**src/rtl/easy_fifo_pack_pkg.sv**
```systemverilog
// -----------------------------------------------------------------------------
// easy_fifo_pkg
// Shared definitions for the easy_fifo_pack word packer.
//   clog2_min1   : index width helper that never returns 0
//   lane_cnt_t   : argument type of the keep-mask generator helper
//   keep_bit     : keep-mask generator, one lane at a time
//   DEFAULT_TIMEOUT : default idle-flush threshold
// -----------------------------------------------------------------------------
package easy_fifo_pkg;

    localparam int DEFAULT_TIMEOUT = 64;

    typedef int unsigned lane_cnt_t;

    function automatic int clog2_min1(input int n);
        return (n <= 2) ? 1 : $clog2(n);
    endfunction

    // Lane 'lane' is kept when it lies below the fill count.
    function automatic logic keep_bit(input lane_cnt_t lane, input lane_cnt_t fill);
        return (lane < fill);
    endfunction

endpackage

```
**src/rtl/easy_fifo_pack_if.sv**
```systemverilog
// -----------------------------------------------------------------------------
// easy_fifo_pack_if
// Bundles the FIFO read port, the flush request and the packed-beat
// valid/ready output of easy_fifo_pack.
//   master : the packer (pops the FIFO, drives the beat)
//   slave  : the environment (FIFO + downstream consumer)
// -----------------------------------------------------------------------------
interface easy_fifo_pack_if #(
    parameter int DWIDTH = 32,
    parameter int RATIO  = 4
);
    logic [DWIDTH-1:0]       fifo_rd_data;
    logic                    fifo_rd_empty;
    logic                    fifo_rd_en;
    logic                    flush;
    logic [DWIDTH*RATIO-1:0] m_data;
    logic [RATIO-1:0]        m_keep;
    logic                    m_valid;
    logic                    m_ready;

    modport master (
        input  fifo_rd_data, fifo_rd_empty, flush, m_ready,
        output fifo_rd_en, m_data, m_keep, m_valid
    );

    modport slave (
        output fifo_rd_data, fifo_rd_empty, flush, m_ready,
        input  fifo_rd_en, m_data, m_keep, m_valid
    );
endinterface

```
**src/rtl/easy_fifo_pack_acc.sv**
```systemverilog
// -----------------------------------------------------------------------------
// easy_fifo_pack_acc
// Lane accumulator: RATIO lane registers, fill index and keep generation.
//   clk, rst   : clock, synchronous active-low reset
//   pop_i      : a FIFO word is popped this cycle
//   load_i     : a beat (full or partial) is moved to the output this cycle
//   rd_data_i  : popped word
//   last_o     : fill index sits on the final lane
//   empty_o    : fill index is 0
//   keep_o     : keep mask for the fill count including a same-cycle pop
//   lanes_o    : lane contents including a same-cycle pop (lane 0 = LSBs)
// -----------------------------------------------------------------------------
module easy_fifo_pack_acc
    import easy_fifo_pkg::*;
#(
    parameter int DWIDTH = 32,
    parameter int RATIO  = 4
) (
    input  logic                    clk,
    input  logic                    rst,
    input  logic                    pop_i,
    input  logic                    load_i,
    input  logic [DWIDTH-1:0]       rd_data_i,
    output logic                    last_o,
    output logic                    empty_o,
    output logic [RATIO-1:0]        keep_o,
    output logic [DWIDTH*RATIO-1:0] lanes_o
);
    localparam int IW = clog2_min1(RATIO);
    localparam int CW = clog2_min1(RATIO + 1);

    logic [DWIDTH-1:0] lanes_q    [RATIO];
    logic [DWIDTH-1:0] lanes_view [RATIO];
    logic [DWIDTH-1:0] lanes_d    [RATIO];
    logic [IW-1:0]     idx_q, idx_d;
    logic [CW-1:0]     fill;

    assign last_o  = (idx_q == IW'(RATIO - 1));
    assign empty_o = (idx_q == '0);
    assign fill    = CW'(idx_q) + CW'(pop_i);

    // The view folds the same-cycle pop in so a completing or flushed beat
    // carries the word arriving this cycle.
    always_comb begin
        for (int i = 0; i < RATIO; i++) begin
            lanes_view[i] = lanes_q[i];
            if (pop_i && (idx_q == IW'(i))) begin
                lanes_view[i] = rd_data_i;
            end
            lanes_o[i*DWIDTH +: DWIDTH] = lanes_view[i];
            keep_o[i] = keep_bit(lane_cnt_t'(i), lane_cnt_t'(fill));
        end
    end

    // Lanes are zeroed whenever a beat leaves so unused lanes of a later
    // partial beat read as 0.
    always_comb begin
        idx_d = idx_q;
        for (int i = 0; i < RATIO; i++) begin
            lanes_d[i] = lanes_view[i];
        end
        if (load_i) begin
            idx_d = '0;
            for (int i = 0; i < RATIO; i++) begin
                lanes_d[i] = '0;
            end
        end else if (pop_i) begin
            idx_d = idx_q + 1'b1;
        end
    end

    always_ff @(posedge clk) begin
        if (!rst) begin
            idx_q <= '0;
            for (int i = 0; i < RATIO; i++) begin
                lanes_q[i] <= '0;
            end
        end else begin
            idx_q   <= idx_d;
            lanes_q <= lanes_d;
        end
    end

endmodule

```
**src/rtl/easy_fifo_pack.sv**
```systemverilog
// -----------------------------------------------------------------------------
// easy_fifo_pack
// Pops narrow words from a first-word-fall-through FIFO and packs RATIO of
// them (little-endian, first word in lane 0) into one wide valid/ready beat
// with a per-lane keep mask. A flush request emits a partially filled beat.
//   clk  : clock
//   rst  : synchronous active-low reset
//   bus  : easy_fifo_pack_if.master
//            fifo_rd_data/fifo_rd_empty/fifo_rd_en : FIFO read port
//            flush                                 : partial-beat request
//            m_data/m_keep/m_valid/m_ready         : packed beat output
// Optional build macro EASY_FIFO_PACK_TIMEOUT_EN: adds an idle counter that
// raises a flush after TIMEOUT cycles with a partly filled accumulator and no
// pop. Without it TIMEOUT is only range-checked.
// -----------------------------------------------------------------------------
module easy_fifo_pack
    import easy_fifo_pkg::*;
#(
    parameter int DWIDTH  = 32,
    parameter int RATIO   = 4,
    parameter int TIMEOUT = DEFAULT_TIMEOUT
) (
    input  logic              clk,
    input  logic              rst,
    easy_fifo_pack_if.master  bus
);
    localparam int BW = DWIDTH * RATIO;

    if (RATIO < 2 || TIMEOUT < 1) begin : g_bad_param
        $error("easy_fifo_pack: RATIO must be >= 2 and TIMEOUT >= 1");
    end

    logic             acc_last, acc_empty;
    logic [RATIO-1:0] keep_nxt;
    logic [BW-1:0]    lanes_nxt;
    logic             out_free, rd_en, pop;
    logic             full_done, load_partial, beat_load, timeout_hit;
    logic             flush_pend_q, flush_pend_d;
    logic             m_valid_q, m_valid_d;
    logic [BW-1:0]    m_data_q, m_data_d;
    logic [RATIO-1:0] m_keep_q, m_keep_d;

    easy_fifo_pack_acc #(
        .DWIDTH (DWIDTH),
        .RATIO  (RATIO)
    ) u_acc (
        .clk       (clk),
        .rst       (rst),
        .pop_i     (pop),
        .load_i    (beat_load),
        .rd_data_i (bus.fifo_rd_data),
        .last_o    (acc_last),
        .empty_o   (acc_empty),
        .keep_o    (keep_nxt),
        .lanes_o   (lanes_nxt)
    );

    // Only the final lane needs a free output register; earlier lanes
    // keep filling while a beat waits downstream.
    assign out_free     = ~m_valid_q | bus.m_ready;
    assign rd_en        = rst & (~acc_last | out_free);
    assign pop          = rd_en & ~bus.fifo_rd_empty;
    assign full_done    = pop & acc_last;
    assign load_partial = flush_pend_q & out_free & ~full_done;
    assign beat_load    = full_done | load_partial;

`ifdef EASY_FIFO_PACK_TIMEOUT_EN
    localparam int TW = clog2_min1(TIMEOUT + 1);

    logic [TW-1:0] idle_q, idle_d;

    // Saturates at TIMEOUT so a waiting flush is raised only once.
    always_comb begin
        idle_d      = idle_q;
        timeout_hit = 1'b0;
        if (pop || beat_load || acc_empty) begin
            idle_d = '0;
        end else if (idle_q != TW'(TIMEOUT)) begin
            idle_d      = idle_q + 1'b1;
            timeout_hit = (idle_q == TW'(TIMEOUT - 1));
        end
    end

    always_ff @(posedge clk) begin
        if (!rst) begin
            idle_q <= '0;
        end else begin
            idle_q <= idle_d;
        end
    end
`else
    assign timeout_hit = 1'b0;
`endif

    // A flush is only remembered when there is something to flush; any beat
    // load empties the accumulator, so it also retires a pending flush.
    always_comb begin
        flush_pend_d = flush_pend_q;
        if (beat_load) begin
            flush_pend_d = 1'b0;
        end else if ((bus.flush | timeout_hit) & (pop | ~acc_empty)) begin
            flush_pend_d = 1'b1;
        end
    end

    // keep_nxt is all ones on a full completion, so both beat kinds share
    // one load path.
    always_comb begin
        m_valid_d = m_valid_q;
        m_data_d  = m_data_q;
        m_keep_d  = m_keep_q;
        if (beat_load) begin
            m_valid_d = 1'b1;
            m_data_d  = lanes_nxt;
            m_keep_d  = keep_nxt;
        end else if (bus.m_ready) begin
            m_valid_d = 1'b0;
        end
    end

    always_ff @(posedge clk) begin
        if (!rst) begin
            flush_pend_q <= 1'b0;
            m_valid_q    <= 1'b0;
            m_data_q     <= '0;
            m_keep_q     <= '0;
        end else begin
            flush_pend_q <= flush_pend_d;
            m_valid_q    <= m_valid_d;
            m_data_q     <= m_data_d;
            m_keep_q     <= m_keep_d;
        end
    end

    assign bus.fifo_rd_en = rd_en;
    assign bus.m_valid    = m_valid_q;
    assign bus.m_data     = m_data_q;
    assign bus.m_keep     = m_keep_q;

endmodule

```
**src/flat_wrapper.sv**
```systemverilog
// flat-port wrapper written by rule: the top's interface ports become plain ports
module easy_fifo_pack_flat import easy_fifo_pkg::*;
#(
    parameter int DWIDTH  = 32,
    parameter int RATIO   = 4,
    parameter int TIMEOUT = DEFAULT_TIMEOUT
)
  (clk, rst, bus_fifo_rd_data, bus_fifo_rd_empty, bus_flush, bus_m_ready, bus_fifo_rd_en, bus_m_data, bus_m_keep, bus_m_valid);
  easy_fifo_pack_if #(.DWIDTH(DWIDTH), .RATIO(RATIO)) bus_i ();
  input  logic clk;
  input  logic rst;
  input wire logic [$bits(bus_i.fifo_rd_data)-1:0] bus_fifo_rd_data;
  input wire logic [$bits(bus_i.fifo_rd_empty)-1:0] bus_fifo_rd_empty;
  input wire logic [$bits(bus_i.flush)-1:0] bus_flush;
  input wire logic [$bits(bus_i.m_ready)-1:0] bus_m_ready;
  output wire logic [$bits(bus_i.fifo_rd_en)-1:0] bus_fifo_rd_en;
  output wire logic [$bits(bus_i.m_data)-1:0] bus_m_data;
  output wire logic [$bits(bus_i.m_keep)-1:0] bus_m_keep;
  output wire logic [$bits(bus_i.m_valid)-1:0] bus_m_valid;
  assign bus_i.fifo_rd_data = bus_fifo_rd_data;
  assign bus_i.fifo_rd_empty = bus_fifo_rd_empty;
  assign bus_i.flush = bus_flush;
  assign bus_i.m_ready = bus_m_ready;
  assign bus_fifo_rd_en = bus_i.fifo_rd_en;
  assign bus_m_data = bus_i.m_data;
  assign bus_m_keep = bus_i.m_keep;
  assign bus_m_valid = bus_i.m_valid;
  easy_fifo_pack #(.DWIDTH(DWIDTH), .RATIO(RATIO), .TIMEOUT(TIMEOUT)) u_core (.clk(clk), .rst(rst), .bus(bus_i));
endmodule
```
**config.mk**
```make
export PLATFORM = asap7
export DESIGN_NAME = easy_fifo_pack_flat
export DESIGN_NICKNAME = d
export VERILOG_FILES = /design/src/rtl/easy_fifo_pack_pkg.sv /design/src/rtl/easy_fifo_pack_if.sv /design/src/rtl/easy_fifo_pack_acc.sv /design/src/rtl/easy_fifo_pack.sv /design/src/flat_wrapper.sv
export SDC_FILE = /design/constraint.sdc
export NUM_CORES = 1
export LEC_CHECK = 0
export BUFFER_PORTS_ARGS = -buffer_cell BUFx4_ASAP7_75t_R
export CAP_MARGIN = 20
export CORE_ASPECT_RATIO = 1.25
export CORE_MARGIN = 1
export CORE_UTILIZATION = 37
export CORNER = TC
export CTS_BUF_LIST = BUFx4_ASAP7_75t_R
export DETAILED_ROUTE_END_ITERATION = 8
export GPL_TIMING_DRIVEN = 0
export HOLD_SLACK_MARGIN = 3.0
export PLACE_DENSITY = 0.67
export REMOVE_ABC_BUFFERS = 1
export SETUP_SLACK_MARGIN = 5.0
export SYNTH_ARGS = -nofsm -noshare
export SYNTH_HDL_FRONTEND = slang
export SYNTH_SLANG_ARGS = --single-unit
```
**constraint.sdc**
```tcl
# times in ps, capacitances in fF
create_clock -name clk -period 780 [get_ports clk]
set_input_delay 156 -clock clk [delete_from_list [all_inputs] [get_ports clk]]
set_output_delay 156 -clock clk [all_outputs]
set_load 5 [all_outputs]
```
==> run_results.csv, run 1 <==
group,metric,value,unit
run_status,status,"complete, no violations",
place,numPortBuffers,170,
global_routing,grt_pass1_wl,4740,um
clock_network,clkTransAtPathRegs,18,ps
run,maxCapViolCount,0,
layout,nets,1262,
timing,slew_viol_final,0,
critical_path,slowest_delay,145,ps
critical_path,endpoint_kind,"flop",
global_routing,grt.total_usage,0.0767,
critical_path,crit_fanout,75,
logic_synthesis,synth_seq_area_share,0.532,
place,gp_congestion,0.521,
power,p_leak,171,nW
critical_path,crit_type,"in2reg",
global_routing,grt-ovfl-total,0,
die,ios,171,
global_routing,grt_max_degree,76,
die,rows,81,
power,comb_power_share,0.105,
power,sw_frac_of_total,0.246,
critical_path,reg2reg_slack,278,ps
logic_synthesis,synthCells,1067,
logic_synthesis,synth_top_area_frac,0.532,
clock_network,root_buffer,"BUFx4",
place,place_area,165,sq um
critical_path,cp_slowest_cell,"OR4x1",
min_path,worstHoldEndpoint,"u_core.bus.m_data[1]$_SDFFE_PN0P_",
min_path,min_path_cells,1,
detailed_routing,via_per_inst,6.95,
power,clkPwrFrac,0.353,
detailed_routing,first_pass_iters,4,
layout,diodes,0,
detailed_routing,drt_iter0_markers,247,
clock_network,clk_latency,96,ps
logic_synthesis,avgSynthCellArea,0.136,sq um
critical_path,crit_path_cell_trace,"BUFx4 > INVx1 > OR4x1 > AND3x2 > BUFx16f > BUFx16f > AO221x1",
critical_path,r2r-end,"u_core.bus.m_data[99]$_SDFFE_PN0P_",
clock_network,cts_setup_buffers,0,
logic_synthesis,ys_seq_elements,264,
critical_path,r2r-start,"u_core.u_acc.idx_q[1]$_SDFFE_PP0P_",
critical_path,worst_setup_path_start_kind,"input pin",
timing,grt_setup_unrepaired,"no",
place,place_ws,68.1,ps
timing,fin_skew,7.26,ps
logic_synthesis,yosys-top-cells-area,"DFFHQNx1 53%, INVx1 6.1%, AO32x1 5.2%",
die,die_h,24.1,um
timing,layout_setup_ws,168,ps
detailed_routing,ant_nets,0,
clock_network,cts_resized,0,
die,core-area,386,sq um
power,p_int,0.583,mW
min_path,hold_class,"reg2reg",
layout,area.growth.synth_to_final,18.7,%
detailed_routing,route.detailed.drc,0,
critical_path,path_common_cell,"BUFx16f",
power,seq_power_share,0.542,
power,vdd_drop_max,1.25,mV
power,power_switching,0.190,mW
logic_synthesis,ys.warnings.count,1,
power,p_per_area,4510,nW/um^2
timing,setup_violations,0,
clock_network,htree_num_levels,2,
timing,maxSlewHeadroom,0.0628,
global_routing,grt_pass1_vias,9253,
detailed_routing,via_count,9778,
timing,finalSetupTns,0,ps
clock_network,cts-hold-fix-buffers,0,
timing,fmax,1630,MHz
layout,drive_gt1_frac,0.298,
timing,worst_pin_slew,300,ps
logic_synthesis,ys_types,25,
detailed_routing,routed_wl,3050,um
critical_path,required,858,ps
logic_synthesis,yosysTopAreaCell,"DFFHQNx1",
layout,fin_area,172,sq um
die,start_util,0.375,
min_path,hold_start,"u_core.bus.m_data[1]$_SDFFE_PN0P_",
timing,finalCriticalPeriod,612,ps
clock_network,clock_path_buffers,3,
timing,hold_ws,52.2,ps
critical_path,reg2reg_depth,6,
die,fp.dieW,19.7,um
clock_network,clock-sinks,264,
power,p_total,0.774,mW
clock_network,cts_inserted_buffers,44,
place,dpl.hpwl,1980,um
detailed_routing,avgRoutedWirePerCell,2.17,um
logic_synthesis,synth_area,145,sq um
critical_path,arrival,689,ps
die,dieArea,474,sq um
clock_network,cts_tree,"built",
timing,hold_viol_final,0,
timing,post-route-period-util,0.784,
-- worst max-delay path, delay by kind of cell --
family	cells	cell delay, ps
buffers and inverters	4	201
AOI/OAI and AO/OA	1	34
and+or+nand+nor	2	242
-- registers in the layout, summed over array words and instances, names as in the netlist --
signal,flops
u_core.bus.m_data,128
u_core.bus.m_keep,4
u_core.bus.m_valid,1
u_core.flush_pend_q,1
u_core.u_acc.idx_q,2
u_core.u_acc.lanes_q,128
-- worst max-delay path by stage --
| stage | from | endpoint | slack, ps | cells after the start |
|---|---|---|---|---|
| 2_1_floorplan | bus_fifo_rd_empty | u_core.u_acc.lanes_q[100]$_SDFF_PP0_ | 30 | 4 |
| 3_3_place_gp | bus_fifo_rd_empty | u_core.u_acc.lanes_q[113]$_SDFF_PP0_ | -200 | 5 |
| 3_5_place_dp | bus_fifo_rd_empty | u_core.bus.m_data[37]$_SDFFE_PN0P_ | 68 | 6 |
| 4_1_cts | bus_fifo_rd_empty | u_core.bus.m_data[37]$_SDFFE_PN0P_ | 173 | 6 |
| 5_1_grt | bus_fifo_rd_empty | u_core.bus.m_data[95]$_SDFFE_PN0P_ | 148 | 6 |
| 6_report | rst | u_core.bus.m_data[99]$_SDFFE_PN0P_ | 168 | 7 |
-- power groups by stage --
stage | clock network, mW | registers [mW] | logic (mW)
6_report | 0.273 | 0.420 | 0.0810
4_1_cts | 0.277 | 0.420 | 0.0817
3_5_place_dp | 0 | 0.434 | 0.0815
5_1_grt | 0.292 | 0.419 | 0.0850
2_1_floorplan | 0 | 0.434 | 0.0505
3_3_place_gp | 0 | 0.434 | 0.0747
-- kinds of logic (layout without fill, tap and decap cells) --
kind of cell           Yosys count  in the layout  synth area share
buffers and inverters          283            461             0.105
DFF                            264            264             0.532
and+or+nand+nor                351            351             0.220
AOI/OAI and AO/OA              169            169             0.142
-- per-stage QoR --
stage / utilization / cells
floorplan: - / 986
global placement: 0.415 / 1318
detailed placement: 0.428 / 1341
CTS: 0.444 / 1407
global route: 0.444 / 1407
finish: 0.444 / 1407
-- routing by layer --
metal	part of all wire	routed length (um)	global-route usage	vias up
M2	0.39	1200	0.174	5200
M5	0.045	136	0.0261	0
M3	0.47	1420	0.151	574
M1	-	-	-	3865
M4	0.093	285	0.0252	139
M7	0	0	0	-
M6	0	0	0	0
-- cells in the mapped netlist --
master	number
OR2x2	66
AND3x2	1
AND2x2	39
AOI211x1	1
BUFx4f	6
AO221x1	32
INVx1	202
NAND2x1	67
OA21x2	3
AO21x1	34
OR5x1	1
NAND3x1	1
BUFx6f	1
OAI22x1	32
AND3x1	67
OA211x2	2
AOI21x1	1
OR4x1	4
BUFx2	64
DFFHQNx1	264
AND4x1	66
NOR2x1	34
OR3x1	5
AO32x1	64
BUFx3	10
-- final cells by class --
cell class	instances	area, sq um
inverters	202	8.84
multi-input cells	520	52.5
clock inverters	7	0.408
well taps	162	4.72
repair buffers	193	22.2
flip-flops and latches	264	77.0
fillers	1867	215
clock buffers	59	6.02
-- cell usage in the layout, fill, tap and decap left out, types with 2 or more instances in the layout --
master / synthesis / final
OR2x2: 66 / 66
OA211x2: 2 / 2
AO32x1: 64 / 64
BUFx10: 0 / 9
INVx2: 0 / 7
BUFx6f: 1 / 8
NOR2x1: 34 / 34
BUFx16f: 0 / 5
AO221x1: 32 / 32
AND2x2: 39 / 39
NAND2x1: 67 / 67
BUFx4: 0 / 229
DFFHQNx1: 264 / 264
OA21x2: 3 / 3
AO21x1: 34 / 33
AND4x1: 66 / 66
INVx1: 202 / 202
OAI22x1: 32 / 32
OR3x1: 5 / 5
AND3x1: 67 / 67
OR4x1: 4 / 4
Power figures use the tool's default switching activity.
==> run 2, diff against run 1 <==
--- a/config.mk
+++ b/config.mk
@@ -5,6 +5,7 @@
 export SDC_FILE = /design/constraint.sdc
 export NUM_CORES = 1
 export LEC_CHECK = 0
+export ABC_AREA = 1
 export BUFFER_PORTS_ARGS = -buffer_cell BUFx4_ASAP7_75t_R
 export CAP_MARGIN = 20
 export CORE_ASPECT_RATIO = 1.25
@@ -15,7 +16,7 @@
 export DETAILED_ROUTE_END_ITERATION = 8
 export GPL_TIMING_DRIVEN = 0
 export HOLD_SLACK_MARGIN = 3.0
-export PLACE_DENSITY = 0.67
+export PLACE_DENSITY = 0.68
 export REMOVE_ABC_BUFFERS = 1
 export SETUP_SLACK_MARGIN = 5.0
 export SYNTH_ARGS = -nofsm -noshare
==> constraint.sdc (replaced) <==
# times in ps, capacitances in fF
create_clock -name clk -period 550 [get_ports clk]
set_input_delay 110 -clock clk [delete_from_list [all_inputs] [get_ports clk]]
set_output_delay 110 -clock clk [all_outputs]
set_load 5 [all_outputs]
==> run_results.csv, run 2 <==
group,metric,value,unit
die,ios,171,
place,gp_congestion,0.510,
global_routing,grt.total_usage,0.0727,
critical_path,required,640,ps
timing,grt_setup_unrepaired,"no",
clock_network,cts_tree,"built",
timing,slew_viol_final,0,
place,place_area,201,sq um
timing,fmax,1880,MHz
die,core-area,465,sq um
detailed_routing,route.detailed.drc,0,
layout,nets,1585,
layout,diodes,0,
detailed_routing,via_count,11287,
die,fp.dieW,21.4,um
timing,maxSlewHeadroom,0.275,
logic_synthesis,yosysTopAreaCell,"DFFHQNx1",
clock_network,clk_latency,98,ps
die,rows,89,
detailed_routing,avgRoutedWirePerCell,1.90,um
detailed_routing,ant_nets,0,
detailed_routing,routed_wl,3340,um
run_status,status,"complete, no violations",
logic_synthesis,synthCells,1367,
layout,final_common_cell,"DFFHQNx1",
place,numPortBuffers,170,
global_routing,grt_pass1_wl,5370,um
die,start_util,0.375,
layout,fin_area,209,sq um
clock_network,cts_resized,0,
logic_synthesis,yosys-top-cells-area,"DFFHQNx1 44%, OAI21x1 17%, NOR2x1 13%",
min_path,hold_class,"in2reg",
layout,drive_gt1_frac,0.207,
place,place_ws,-157,ps
logic_synthesis,synth_flop_cell,"DFFHQNx1",
timing,hold_viol_final,0,
logic_synthesis,ys.warnings.count,1,
run,maxCapViolCount,0,
power,p_per_area,6540,nW/um^2
timing,setup_violations,0,
logic_synthesis,synth_most_common_cell,"DFFHQNx1",
logic_synthesis,ys_seq_elements,264,
die,dieArea,562,sq um
clock_network,root_buffer,"BUFx4",
clock_network,clkTransAtPathRegs,18,ps
detailed_routing,via_per_inst,6.40,
critical_path,worst_setup_path_start_kind,"input pin",
detailed_routing,drt_iter0_markers,88,
global_routing,grt_max_degree,75,
logic_synthesis,synth_area,174,sq um
logic_synthesis,avgSynthCellArea,0.127,sq um
layout,utilization,0.450,
clock_network,clock-sinks,264,
layout,area.growth.synth_to_final,20.0,%
logic_synthesis,ys_types,19,
place,dpl.hpwl,2410,um
critical_path,endpoint_kind,"flop",
critical_path,crit_type,"in2reg",
die,die_h,26.3,um
timing,worst_pin_slew,232,ps
global_routing,grt_pass1_vias,10786,
critical_path,arrival,623,ps
logic_synthesis,synth_top_area_frac,0.442,
layout,final_cell_mix,"264 x DFFHQNx1, 262 x NOR2x1, 257 x OAI21x1",
clock_network,htree_num_levels,2,
global_routing,grt-ovfl-total,0,
timing,fin_skew,6.16,ps
timing,layout_setup_ws,17.0,ps
logic_synthesis,synth_common_cells,"264 x DFFHQNx1, 262 x NOR2x1, 257 x OAI21x1",
logic_synthesis,async_flop_share,0,
power,p_leak,212,nW
timing,post-route-period-util,0.969,
clock_network,cts_inserted_buffers,46,
timing,finalSetupTns,0,ps
power,vdd_drop_max,1.31,mV
critical_path,crit_fanout,69,
logic_synthesis,synth_seq_area_share,0.442,
clock_network,clock_path_buffers,3,
detailed_routing,first_pass_iters,2,
timing,finalCriticalPeriod,533,ps
==> run 2: timing repair <==
item | 4_1_cts | 5_1_grt
pin swaps | 1 | 1
gates cloned | 1 | 0
hold endpoints to repair | 0 | 0
setup buffers | 0 | 2
setup endpoints to repair | 24 | 22
hold buffers | 0 | 0
==> run 2: power breakdown <==
group,switching [mW],internal (mW)
clock network,0.218,0.215
registers,0.0102,0.620
logic,0.183,0.122
total,0.411,0.957
==> run 2: cells by family (layout without fill, tap and decap cells) <==
group | count (synthesis) | after routing | synth area share
simple gates | 527 | 528 | 0.265
buf+inv | 272 | 490 | 0.0886
xor+xnor | 1 | 1 | 0.000921
compound gates | 303 | 303 | 0.203
flops | 264 | 264 | 0.442
==> run 2: final timing paths <==
check	start	cells past startpoint	slack (ps)	endpoint
worst max-delay path	rst	14	17	u_core.bus.m_data[10]$_SDFFE_PN0P_
worst max register to register	u_core.u_acc.idx_q[1]$_SDFFE_PP0P_	11	100	u_core.bus.m_data[10]$_SDFFE_PN0P_
worst min register to register	u_core.u_acc.lanes_q[66]$_SDFF_PP0_	3	62	u_core.bus.m_data[34]$_SDFFE_PN0P_
worst min-delay path	rst	2	56	u_core.u_acc.lanes_q[101]$_SDFF_PP0_
==> run 2: critical path, cell delays in order <==
cell and delay, ps:
BUFx8 31, BUFx24 45, BUFx24 47, INVx4 26, AOI21x1 24, NAND2x2 59, OAI21x1 31, BUFx10 36
BUFx10 29, BUFx10 29, BUFx10 30, BUFx10 31, OAI21x1 17, NOR2x1 18
==> run 2: cell type report <==
class                   instances  area (sq um)
fillers                      2357           256
flip-flops and latches        264          77.0
multi-input cells             832          81.9
inverters                     173          7.63
well taps                     178          5.19
repair buffers                231          29.5
clock buffers                  64          6.53
clock inverters                22          1.28
==> run 2: layer usage <==
layer | share of wire | GRT usage | wire [um] | vias to the layer above
M7 | 0 | 0 | 0 | -
M6 | 0 | 0 | 0 | 0
M5 | 0.042 | 0.0241 | 142 | 0
M4 | 0.076 | 0.0256 | 255 | 147
M3 | 0.50 | 0.150 | 1660 | 449
M2 | 0.39 | 0.154 | 1290 | 6052
M1 | - | - | - | 4639
==> run 2: stage by stage <==
step                      hold slack, ps  instances  power, mW
after detailed placement            64.1       1675      0.959
after global routing                47.5       1764       1.41
final                               55.7       1764       1.37
after global placement              63.7       1616       1.01
after CTS                           50.3       1762       1.38
after floorplan                     62.5       1268      0.893
==> run 3, diff against run 2 <==
--- a/config.mk
+++ b/config.mk
@@ -5,7 +5,6 @@
 export SDC_FILE = /design/constraint.sdc
 export NUM_CORES = 1
 export LEC_CHECK = 0
-export ABC_AREA = 1
 export BUFFER_PORTS_ARGS = -buffer_cell BUFx4_ASAP7_75t_R
 export CAP_MARGIN = 20
 export CORE_ASPECT_RATIO = 1.25
@@ -16,7 +15,7 @@
 export DETAILED_ROUTE_END_ITERATION = 8
 export GPL_TIMING_DRIVEN = 0
 export HOLD_SLACK_MARGIN = 3.0
-export PLACE_DENSITY = 0.68
+export PLACE_DENSITY = 0.69
 export REMOVE_ABC_BUFFERS = 1
 export SETUP_SLACK_MARGIN = 5.0
 export SYNTH_ARGS = -nofsm -noshare
==> run_results.csv, run 3 (same netlist as run 1, synthesis figures left out) <==
group,metric,value,unit
run_status,status,"complete, no violations",
detailed_routing,drt_iter0_markers,250,
min_path,hold_class,"in2reg",
die,dieArea,474,sq um
clock_network,cts_setup_buffers,0,
critical_path,crit_path_cell_trace,"BUFx4 > INVx1 > OR4x2 > AND3x2 > BUFx16f > BUFx16f > BUFx16f > AO32x1",
global_routing,grt.total_usage,0.0798,
run,maxCapViolCount,0,
clock_network,root_buffer,"BUFx4",
layout,final_cell_mix,"264 x DFFHQNx1, 228 x BUFx4, 202 x INVx1",
critical_path,worst_setup_path_start_kind,"input pin",
layout,final_common_cell,"DFFHQNx1",
die,start_util,0.375,
die,die_h,24.1,um
layout,drive_gt1_frac,0.298,
critical_path,crit_fanout,75,
clock_network,clock_path_buffers,3,
place,dpl.hpwl,1980,um
layout,diodes,0,
timing,setup_violations,0,
critical_path,cp_slowest_cell,"OR4x2",
critical_path,arrival,592,ps
timing,fmax,1980,MHz
power,p_leak,171,nW
detailed_routing,route.detailed.drc,0,
power,comb_power_share,0.106,
clock_network,clk_latency,95,ps
critical_path,cp_num_buf_inv,5,
global_routing,grt-ovfl-total,0,
power,vdd_drop_max,1.92,mV
min_path,min_path_cells,2,
global_routing,grt_pass1_wl,4880,um
critical_path,path_depth,8,
clock_network,cts-hold-fix-buffers,0,
die,ios,171,
critical_path,required,636,ps
place,place_ws,-127,ps
power,power_switching,0.269,mW
die,fp.dieW,19.7,um
power,p_int,0.824,mW
timing,grt_setup_unrepaired,"no",
timing,maxSlewHeadroom,0.109,
clock_network,clkTransAtPathRegs,18,ps
die,rows,81,
detailed_routing,via_per_inst,6.99,
critical_path,crit_family,"buffers and inverters",
die,core-area,386,sq um
critical_path,path_common_cell,"BUFx16f",
clock_network,cts_inserted_buffers,45,
critical_path,slowest_delay,117,ps
timing,worst_pin_slew,285,ps
clock_network,cts_tree,"built",
layout,nets,1264,
global_routing,grt_max_degree,76,
timing,hold_viol_final,0,
detailed_routing,via_count,9822,
timing,hold_ws,50.4,ps
detailed_routing,ant_nets,0,
layout,area.growth.synth_to_final,18.7,%
timing,fin_skew,5.76,ps
layout,utilization,0.445,
timing,layout_setup_ws,44.4,ps
power,p_total,1.09,mW
place,gp_congestion,0.516,
timing,slew_viol_final,0,
critical_path,crit_type,"in2reg",
timing,finalCriticalPeriod,506,ps
timing,post-route-period-util,0.919,
place,numPortBuffers,170,
detailed_routing,first_pass_iters,4,
critical_path,endpoint_kind,"flop",
power,p_per_area,6370,nW/um^2
global_routing,grt_pass1_vias,9285,
power,seq_power_share,0.545,
detailed_routing,routed_wl,3130,um
power,clkPwrFrac,0.349,
critical_path,reg2reg_depth,7,
clock_network,clock-sinks,264,
detailed_routing,avgRoutedWirePerCell,2.23,um
power,sw_frac_of_total,0.246,
layout,num-fill-cells,1870,
clock_network,htree_num_levels,2,
## run 3: cell types whose count changed in the layout (fill, tap and decap cells not counted), moves of 61 or more
cell     before  now
OAI21x1     257    0
AND4x1        4   65
AO32x1        0   64
NAND2x1     164   67
NOR2x1      262   34
OR2x2         0   66
## run 3: path summary, 6_finish.rpt
| check | start | end | slack [ps] |
|---|---|---|---|
| setup reg to reg | u_core.u_acc.idx_q[1]$_SDFFE_PP0P_ | u_core.bus.m_data[92]$_SDFFE_PN0P_ | 117 |
| hold reg to reg | u_core.bus.m_data[7]$_SDFFE_PN0P_ | u_core.bus.m_data[7]$_SDFFE_PN0P_ | 52 |
| setup / recovery | rst | u_core.bus.m_data[92]$_SDFFE_PN0P_ | 44 |
| hold / removal | bus_fifo_rd_data[27] | u_core.bus.m_data[123]$_SDFFE_PN0P_ | 50 |
## run 3: power groups by stage
stage          clock network [mW]  logic (mW)  registers (mW)
3_5_place_dp                    0       0.116           0.616
5_1_grt                     0.409       0.122           0.595
4_1_cts                     0.388       0.116           0.596
2_1_floorplan                   0      0.0715           0.616
3_3_place_gp                    0       0.107           0.616
6_report                    0.382       0.116           0.596
## run 3: cell type report
| cell class | count | area (sq um) | area share |
|---|---|---|---|
| Clock inverter | 5 | 0.292 | 0.00170 |
| Multi-Input combinational cell | 520 | 52.5 | 0.306 |
| Inverter | 202 | 8.84 | 0.0515 |
| Timing Repair Buffer | 194 | 22.4 | 0.131 |
| Tap cell | 162 | 4.72 | 0.0275 |
| Sequential cell | 264 | 77.0 | 0.448 |
| Clock buffer | 58 | 5.92 | 0.0345 |
## run 3: timing repair
| item | CTS | global route |
|---|---|---|
| resized for setup | 2 | 0 |
| setup endpoints to repair | 90 | 0 |
| hold endpoints to repair | 0 | 0 |
## run 3: worst reg2reg max path: stages (launching register included)
cell	delay, ps
DFFHQNx1	78
OR2x2	34
OR4x2	104
AND3x2	64
BUFx16f	34
BUFx16f	28
BUFx16f	37
AO32x1	46
## run 3: per-stage QoR
step	cell area, sq um	instances	setup TNS, ps
after floorplan	138	986	-13584
after global placement	160	1318	-85396
after detailed placement	165	1340	-21217
after CTS	171	1403	0
after global routing	172	1405	0
final	172	1405	0
## run 3: routing by layer
layer / part of all wire / routed length (um) / track usage
M2: 0.39 / 1230 / 0.178
M3: 0.48 / 1490 / 0.160
M4: 0.089 / 279 / 0.0279
M5: 0.039 / 123 / 0.0245
M6: 0 / 0 / 0
M7: 0 / 0 / 0
